==> src/rtl/au_prefix_and_seq.sv <==
// -----------------------------------------------------------------------------
// au_prefix_and_seq
//   Chunk-serial prefix-AND scanner. It accepts one WIDTH-bit word and works
//   through it CHUNK bits per cycle using one shared combinational prefix-AND
//   unit. A running carry links each chunk to the one before it. Processing
//   stops early once the carry drops to 0, because every higher result bit is
//   then 0 anyway. The result is held until the consumer takes it.
//
//   Ports
//     clk        in   1      clock, rising edge
//     rst        in   1      synchronous active-high reset
//     in_valid   in   1      input word offered
//     in_ready   out  1      block can accept a word (IDLE and not in reset)
//     in_data    in   WIDTH  word to scan, sampled only at acceptance
//     out_valid  out  1      result available (DONE)
//     out_ready  in   1      consumer accepts the result
//     out_data   out  WIDTH  registered result, bit i = AND of in_data[0..i]
//     busy       out  1      high in RUN or DONE
//
//   au_prefix_and (helper): combinational prefix-AND, po[i] = &d[i:0].
//     ARCH 0 = serial ripple, 1 = Brent-Kung, 2 = Sklansky.
// -----------------------------------------------------------------------------

module au_prefix_and #(
  parameter int WIDTH = 8,
  parameter int ARCH  = 2
) (
  input  logic [WIDTH-1:0] d,
  output logic [WIDTH-1:0] po
);
  localparam int LVL = (WIDTH > 1) ? $clog2(WIDTH) : 1;

  if (ARCH == 0) begin : g_serial
    always_comb begin
      logic acc;
      acc = 1'b1;
      po  = '0;
      for (int i = 0; i < WIDTH; i++) begin
        acc   = acc & d[i];
        po[i] = acc;
      end
    end
  end else if (ARCH == 1) begin : g_bk
    // Up-sweep builds AND-reductions of aligned power-of-two blocks. The
    // down-sweep then fills the remaining positions from finished prefixes.
    for (genvar l = 0; l < LVL; l++) begin : g_up
      logic [WIDTH-1:0] prev, s;
      if (l == 0) begin : g_first
        assign prev = d;
      end else begin : g_next
        assign prev = g_up[l-1].s;
      end
      for (genvar i = 0; i < WIDTH; i++) begin : g_bit
        if (((i + 1) % (2 ** (l + 1))) == 0) begin : g_op
          assign s[i] = prev[i] & prev[i - 2 ** l];
        end else begin : g_pass
          assign s[i] = prev[i];
        end
      end
    end
    for (genvar k = 0; k < LVL; k++) begin : g_dn
      localparam int L = LVL - 1 - k;
      logic [WIDTH-1:0] prev, s;
      if (k == 0) begin : g_first
        assign prev = g_up[LVL-1].s;
      end else begin : g_next
        assign prev = g_dn[k-1].s;
      end
      for (genvar i = 0; i < WIDTH; i++) begin : g_bit
        if ((((i + 1) % (2 ** (L + 1))) == 2 ** L) && (i >= 2 ** (L + 1))) begin : g_op
          assign s[i] = prev[i] & prev[i - 2 ** L];
        end else begin : g_pass
          assign s[i] = prev[i];
        end
      end
    end
    assign po = g_dn[LVL-1].s;
  end else begin : g_sklansky
    // At level l, every bit with bit l of its index set picks up the prefix
    // ending just below its 2^l-aligned group.
    for (genvar l = 0; l < LVL; l++) begin : g_lvl
      logic [WIDTH-1:0] prev, s;
      if (l == 0) begin : g_first
        assign prev = d;
      end else begin : g_next
        assign prev = g_lvl[l-1].s;
      end
      for (genvar i = 0; i < WIDTH; i++) begin : g_bit
        if (((i >> l) & 1) == 1) begin : g_op
          assign s[i] = prev[i] & prev[((i >> l) << l) - 1];
        end else begin : g_pass
          assign s[i] = prev[i];
        end
      end
    end
    assign po = g_lvl[LVL-1].s;
  end
endmodule

module au_prefix_and_seq #(
  parameter int WIDTH = 32,
  parameter int CHUNK = 8,
  parameter int ARCH  = 2
) (
  input  logic             clk,
  input  logic             rst,
  input  logic             in_valid,
  output logic             in_ready,
  input  logic [WIDTH-1:0] in_data,
  output logic             out_valid,
  input  logic             out_ready,
  output logic [WIDTH-1:0] out_data,
  output logic             busy
);
  localparam int NCHUNK = (WIDTH + CHUNK - 1) / CHUNK;
  localparam int IDXW   = (NCHUNK > 1) ? $clog2(NCHUNK) : 1;
  localparam int PADW   = NCHUNK * CHUNK;

  typedef enum logic [1:0] {IDLE, RUN, DONE} state_t;

  state_t            state, state_next;
  logic [WIDTH-1:0]  data_q, data_next;
  logic [WIDTH-1:0]  result_q, result_next;
  logic [IDXW-1:0]   idx_q, idx_next;
  logic              carry_q, carry_next;
  logic [PADW-1:0]   padded;
  logic [CHUNK-1:0]  chunk;
  logic [CHUNK-1:0]  po;

  // The last chunk may be partial. Its missing bits read as 1 so they cannot
  // clear the carry, and they are never written back to the result.
  always_comb begin
    padded              = '1;
    padded[WIDTH-1:0]   = data_q;
    chunk               = padded[CHUNK-1:0];
    for (int c = 0; c < NCHUNK; c++) begin
      if (idx_q == IDXW'(c)) chunk = padded[c*CHUNK +: CHUNK];
    end
  end

  au_prefix_and #(.WIDTH(CHUNK), .ARCH(ARCH)) u_prefix (
    .d  (chunk),
    .po (po)
  );

  // Each RUN cycle writes one result slice and moves the carry forward. The
  // block finishes on the last chunk or as soon as the carry is 0.
  always_comb begin
    state_next  = state;
    data_next   = data_q;
    result_next = result_q;
    idx_next    = idx_q;
    carry_next  = carry_q;
    case (state)
      IDLE: begin
        if (in_valid && in_ready) begin
          data_next   = in_data;
          result_next = '0;
          idx_next    = '0;
          carry_next  = 1'b1;
          state_next  = RUN;
        end
      end
      RUN: begin
        for (int p = 0; p < WIDTH; p++) begin
          if (idx_q == IDXW'(p / CHUNK)) result_next[p] = po[p % CHUNK] & carry_q;
        end
        carry_next = carry_q & po[CHUNK-1];
        idx_next   = idx_q + 1'b1;
        if ((idx_q == IDXW'(NCHUNK - 1)) || !carry_next) state_next = DONE;
      end
      DONE: begin
        if (out_ready) state_next = IDLE;
      end
      default: state_next = IDLE;
    endcase
  end

  // State register with synchronous reset. A reset drops any word in flight.
  always_ff @(posedge clk) begin
    if (rst) begin
      state    <= IDLE;
      data_q   <= '0;
      result_q <= '0;
      idx_q    <= '0;
      carry_q  <= 1'b1;
    end else begin
      state    <= state_next;
      data_q   <= data_next;
      result_q <= result_next;
      idx_q    <= idx_next;
      carry_q  <= carry_next;
    end
  end

  assign in_ready  = (state == IDLE) & ~rst;
  assign out_valid = (state == DONE);
  assign out_data  = result_q;
  assign busy      = (state != IDLE);
endmodule

==> config.mk <==
export PLATFORM = asap7
export DESIGN_NAME = au_prefix_and_seq
export DESIGN_NICKNAME = d
export VERILOG_FILES = /design/src/rtl/au_prefix_and_seq.sv
export SDC_FILE = /design/constraint.sdc
export NUM_CORES = 1
export LEC_CHECK = 0
export BUFFER_PORTS_ARGS = -buffer_cell BUFx2_ASAP7_75t_R
export CORE_MARGIN = 1.2
export CORE_UTILIZATION = 50
export CORNER = TC
export DETAILED_ROUTE_END_ITERATION = 7
export PLACE_DENSITY = 0.83
export RECOVER_POWER = 50
export SLEW_MARGIN = 20
export SYNTH_ARGS = -nofsm -noshare
export SYNTH_HDL_FRONTEND = slang
export SYNTH_SLANG_ARGS = --single-unit
==> constraint.sdc <==
# times in ps, capacitances in fF
create_clock -name clk -period 540 [get_ports clk]
set_clock_uncertainty 20 [all_clocks]
set_input_delay 108 -clock clk [delete_from_list [all_inputs] [get_ports clk]]
set_output_delay 108 -clock clk [all_outputs]
set_load 1 [all_outputs]
==> results.yml, run 1 <==
sta:
  final_hold_viol_count: 0
  max_slew_margin_pct: 35.9
  rsz0062_at_grt: "no"
  worstMarginPinSlew_ps: 205
  setup_tns_ps: 0
  min_period_over_period_pct: 85.9
  min_period_ps: 464
  fmax_ghz: 2.16
  setup-violations-final: 0
  setup_slack_ps: 76.1
  maxSlewViolCount: 0
floorplan:
  core_area_um2: 92.4
  die-area_um2: 150
  fp.dieH_um: 12.2
  die_w_um: 12.2
  std_cell_rows: 35
  start_util_pct: 52.4
  io_pins: 71
outcome:
  status: "complete, no violations"
detailed_routing:
  via_count: 3396
  drt_iter0_drc: 99
  ant_nets: 0
  drt-pass1-iter-count: 3
  drc: 0
  routedWlPerCell_um: 1.67
  m4_length_um: 82
  wl_m2_um: 344
  dr_wl_m3_um: 409
  wirelength_um: 871
  via_per_inst: 6.51
placed_design:
  place_congestion: 0.550
  io_buffers: 70
  dp_hpwl_um: 649
  pre_cts_ws_ps: 88.4
clocking:
  clk_pin_slew_worst_paths_ps: 32
  cts.sinks: 69
  ctsResizeCount: 0
  clkLatencyLatePin_ps: 63
  hold_buffers: 0
  cts_tree: "done"
  cts_root_buf: "BUFx2"
  htreeDepth: 3
  cts_buffers: 9
  cts_setup_buffers: 0
  cts_max_path_buffers: 2
power:
  power_mw: 0.329
  p_clk_share_pct: 26.7
  pwr-share-comb_pct: 20.2
  p_sw_share_pct: 28.6
  switchingPower_mw: 0.0941
  seq_power_share_pct: 53.2
  powerDensity_mw_per_mm2: 5950
  vdd_ir_drop_max_uv: 1770
  p_int_mw: 0.235
  p_leak_nw: 50.3
cells_and_area:
  area_growth_pct: 14.2
  n_antenna_cell: 0
  layout.nets: 484
  utilization_pct: 59.8
  drive_gt1_share_pct: 36.3
global_routing:
  grt.total_usage_pct: 7.26
  grt_overflow: 0
  grt_max_degree: 50
  grt_pass1_vias: 3232
  grt_first_pass_wirelength_um: 1440
synthesis:
  syn-num-nets: 424
  syn_area_per_cell_um2: 0.125
  yosysTopAreaCell: "DFFHQNx1"
  synth.most_common_cell: "DFFHQNx1"
  synth.top_cells.by_count: "DFFHQNx1, INVx1, OA21x2, NAND2x1, NOR2x1"
  yosys_register_bits: 69
  netlist_instances: 388
  ys_seq_area_share_pct: 41.6
  ys.flop_type: "DFFHQNx1"
  synth_warnings: 1
  netlist_area_um2: 48.4
  async_flop_share_pct: 0
  synth_top_cell_area_share_pct: 41.6
  synth_cell_type_count: 23
  synth_area_leaders: "DFFHQNx1, OA21x2, NAND2x1"
critical_path:
  cp-end-kind: "flop"
  r2r.worst_path.cells: 6
  worstPathCellList: "INVx1, AO21x1, AO21x1, OR5x1, OR3x1, AOI21x1"
  worst_path_most_repeated_cell: "AO21x1"
  crit_type: "flop to flop"
  critical_path_arrival_ps: 490
  crit_path_max_incr_delay_ps: 125
  worst-endpoint-required_ps: 566
  setup.worst_path.start_class: "flop"
  critPathSlowestCell: "DFFHQNx1"
  cp_max_fo: 20
min_path:
  hold_path_depth: 2
  hp-class: "input pin to flop"
job:
  maxCapViolations: 0
-- final cells by class --
cell class,instances,area (µm²)
Clock buffer,15,1.36
Fill cell,522,37.1
Inverter,55,2.45
Multi-Input combinational cell,238,23.8
Sequential cell,69,20.1
Tap cell,70,2.04
Timing Repair Buffer,75,5.51
-- logic make-up (layout without fill, tap and decap cells) --
logic type	count (synthesis)	in the layout	share of synthesized area [%]
AOI/OAI and AO/OA	120	120	27.5
and+or+nand+nor	118	118	21.7
buffers and inverters	81	145	9.28
DFF	69	69	41.6
-- metal layers --
| metal | share of wire (%) | track usage [%] |
|---|---|---|
| M4 | 9.4 | 3.19 |
| M7 | 0 | 0 |
| M6 | 0 | 0 |
| M3 | 47 | 13.9 |
| M5 | 3.9 | 2.33 |
| M2 | 39 | 16.1 |
-- state kept, by name, summed over array words and instances (netlist names) --
signal,cells
data_q,32
idx_q,2
state,2
carry_q,1
out_data,32
-- cell usage in the layout, fill, tap and decap left out --
master,count
AOI21x1,12
BUFx10,1
BUFx4f,3
OAI21x1,20
OR4x1,2
NAND2x1,43
OA211x2,14
DFFHQNx1,69
OAI22x1,3
BUFx2,83
AO22x2,1
AND3x1,18
INVx4,1
AO21x1,22
BUFx3,3
AND2x4,1
AND2x2,8
NOR2x1,27
INVx1,54
OR3x1,15
AND4x1,1
OR5x1,2
AO211x2,4
OA21x2,44
OR2x2,1
-- worst paths after layout --
path	start	slack (ps)	to
setup / recovery	idx_q[1]	76	out_data[7]
hold / removal	in_data[25]	41	data_q[25]
setup reg to reg	idx_q[1]	76	out_data[7]
hold reg to reg	data_q[7]	47	data_q[7]
-- metrics by stage --
step | std cells | hold WS (ps) | area [µm²]
floorplan | 388 | 44.6 | 48.4
global placement | 507 | 46.5 | 53.9
detailed placement | 507 | 47.0 | 53.9
CTS | 522 | 39.3 | 55.3
global route | 522 | 35.1 | 55.3
finish | 522 | 40.9 | 55.3
-- worst max-delay path: cells and delay by family, from the launching register on --
family	cells	cell delay [ps]
and+or+nand+nor	2	137
buffers and inverters	1	75
DFF	1	125
AOI/OAI and AO/OA	3	84
-- power groups by stage --
stage               clock, mW  combinational, mW  sequential (mW)
floorplan                   0             0.0585            0.179
global placement            0             0.0653            0.181
detailed placement          0             0.0659            0.182
CTS                    0.0885             0.0662            0.175
global route           0.0933             0.0696            0.175
finish                 0.0877             0.0662            0.175
Note: power is estimated with default switching activity, not from simulation.
==> run 2: changes to the inputs <==
- PLACE_DENSITY: 0.83 -> 0.81
==> run 2 against run 1 <==
Final area fell by 0.21%. Wire length did not move. First-iteration DRC count down 59%. Utilization fell by 0.13 points. Sequential cell count unchanged. Hold slack improved by 0.73 ps. Sequential power hardly changed. Clock-buffer cell count stayed put. Critical path depth did not move. Final cell count is 0.19% lower. Register-to-register slack gained 22 ps. Critical path type unchanged. Highest routed layer unchanged.
==> results.yml, run 2 (synthesized netlist as in run 1, its figures left out) <==
detailed_routing:
  m4_length_um: 81
  routedWlPerCell_um: 1.67
  dr_wl_m3_um: 405
  drt-pass1-iter-count: 3
  drc: 0
  via_count: 3309
  drt_iter0_drc: 41
  wirelength_um: 871
  wl_m2_um: 349
  via_per_inst: 6.35
  ant_nets: 0
power:
  switchingPower_mw: 0.0938
  powerDensity_mw_per_mm2: 5920
  p_sw_share_pct: 28.7
  seq_power_share_pct: 53.4
  p_int_mw: 0.233
  vdd_ir_drop_max_uv: 1760
  pwr-share-comb_pct: 20.5
  p_leak_nw: 50.1
  p_clk_share_pct: 26.1
outcome:
  status: "complete, no violations"
sta:
  maxSlewViolCount: 0
  setup_tns_ps: 0
  hold_slack_ps: 41.7
  min_period_ps: 442
  max_slew_margin_pct: 18.5
  rsz0062_at_grt: "no"
  final_hold_viol_count: 0
  fmax_ghz: 2.26
  setup-violations-final: 0
  worstMarginPinSlew_ps: 261
  min_period_over_period_pct: 81.8
cells_and_area:
  area_growth_pct: 14.0
  layout.nets: 483
  layout_commonest_cell: "BUFx2"
  final_cell_mix: "BUFx2, DFFHQNx1, INVx1"
  drive_gt1_share_pct: 36.1
  n_antenna_cell: 0
  final_cells: 521
global_routing:
  grt_overflow: 0
  grt_pass1_vias: 3242
  grt_first_pass_wirelength_um: 1450
  grt.total_usage_pct: 7.35
  grt_max_degree: 54
clocking:
  cts.sinks: 69
  clk_pin_slew_worst_paths_ps: 32
  ctsResizeCount: 0
  cts_tree: "done"
  clkLatencyLatePin_ps: 62
  cts_buffers: 9
  cts_setup_buffers: 0
  cts_root_buf: "BUFx2"
  htreeDepth: 3
  hold_buffers: 0
  cts_max_path_buffers: 2
critical_path:
  crit_type: "flop to flop"
  cp_max_fo: 53
  setup.worst_path.start_class: "flop"
  worst-endpoint-required_ps: 566
  cp-end-kind: "flop"
  critical_path_arrival_ps: 467
  r2r.worst_path.cells: 6
placed_design:
  dp.cells: 506
  io_buffers: 70
  place_congestion: 0.523
  dp_hpwl_um: 637
floorplan:
  die-area_um2: 150
  start_util_pct: 52.4
  std_cell_rows: 35
  die_w_um: 12.2
  fp.dieH_um: 12.2
  io_pins: 71
  core_area_um2: 92.4
min_path:
  hold_path_depth: 2
  hp-class: "input pin to flop"
job:
  maxCapViolations: 0
==> run 2: cell types whose count changed in the layout (fill, tap and decap cells not counted) <==
| cell | change |
|---|---|
| BUFx4f | +2 |
| BUFx2 | -2 |
| BUFx10 | -1 |
==> run 2: power groups by stage <==
stage / registers, mW / clock network, mW / logic (mW)
after floorplan: 0.179 / 0 / 0.0585
after global placement: 0.181 / 0 / 0.0656
after detailed placement: 0.181 / 0 / 0.0661
after CTS: 0.174 / 0.0861 / 0.0663
after global routing: 0.175 / 0.0906 / 0.0708
final: 0.174 / 0.0853 / 0.0669
==> run 2: layout make-up <==
type	instances	area, µm²
inverter	55	2.45
clock buffer	15	1.31
multi-input combinational	238	23.8
timing repair buffer	74	5.44
sequential	69	20.1
fill	509	37.2
tap	70	2.04
==> run 2: final timing paths <==
check,start,endpoint,slack [ps]
setup / recovery,state[0],out_data[15],98
setup reg to reg,state[0],out_data[15],98
hold reg to reg,data_q[0],data_q[0],45
hold / removal,in_data[23],data_q[23],42
==> run 2: metrics by stage <==
stage | utilization [%] | instance area (µm²) | total power [mW] | setup slack [ps]
2_1_floorplan | - | 48.4 | 0.237 | 168
3_5_place_dp | 58.4 | 53.9 | 0.247 | 114
4_1_cts | 59.8 | 55.2 | 0.327 | 110
5_1_grt | 59.7 | 55.1 | 0.336 | 90.2
6_report | 59.7 | 55.1 | 0.327 | 98.3
3_3_place_gp | 58.4 | 53.9 | 0.246 | 118
==> run 2: critical path, stage by stage (launching register included) <==
cell and delay, ps:
DFFHQNx1 86, NAND2x1 36, OR3x1 36, BUFx2 80, AO21x1 83, OR3x1 44
AOI21x1 13
==> run 2: metal layers <==
layer | vias to the layer above | GRT usage (%) | part of all wire [%]
M1 | 1390 | - | -
M4 | 34 | 3.09 | 9.3
M7 | - | 0 | 0
M3 | 151 | 14.2 | 46
M2 | 1734 | 16.0 | 40
M6 | 0 | 0 | 0
M5 | 0 | 2.77 | 3.9
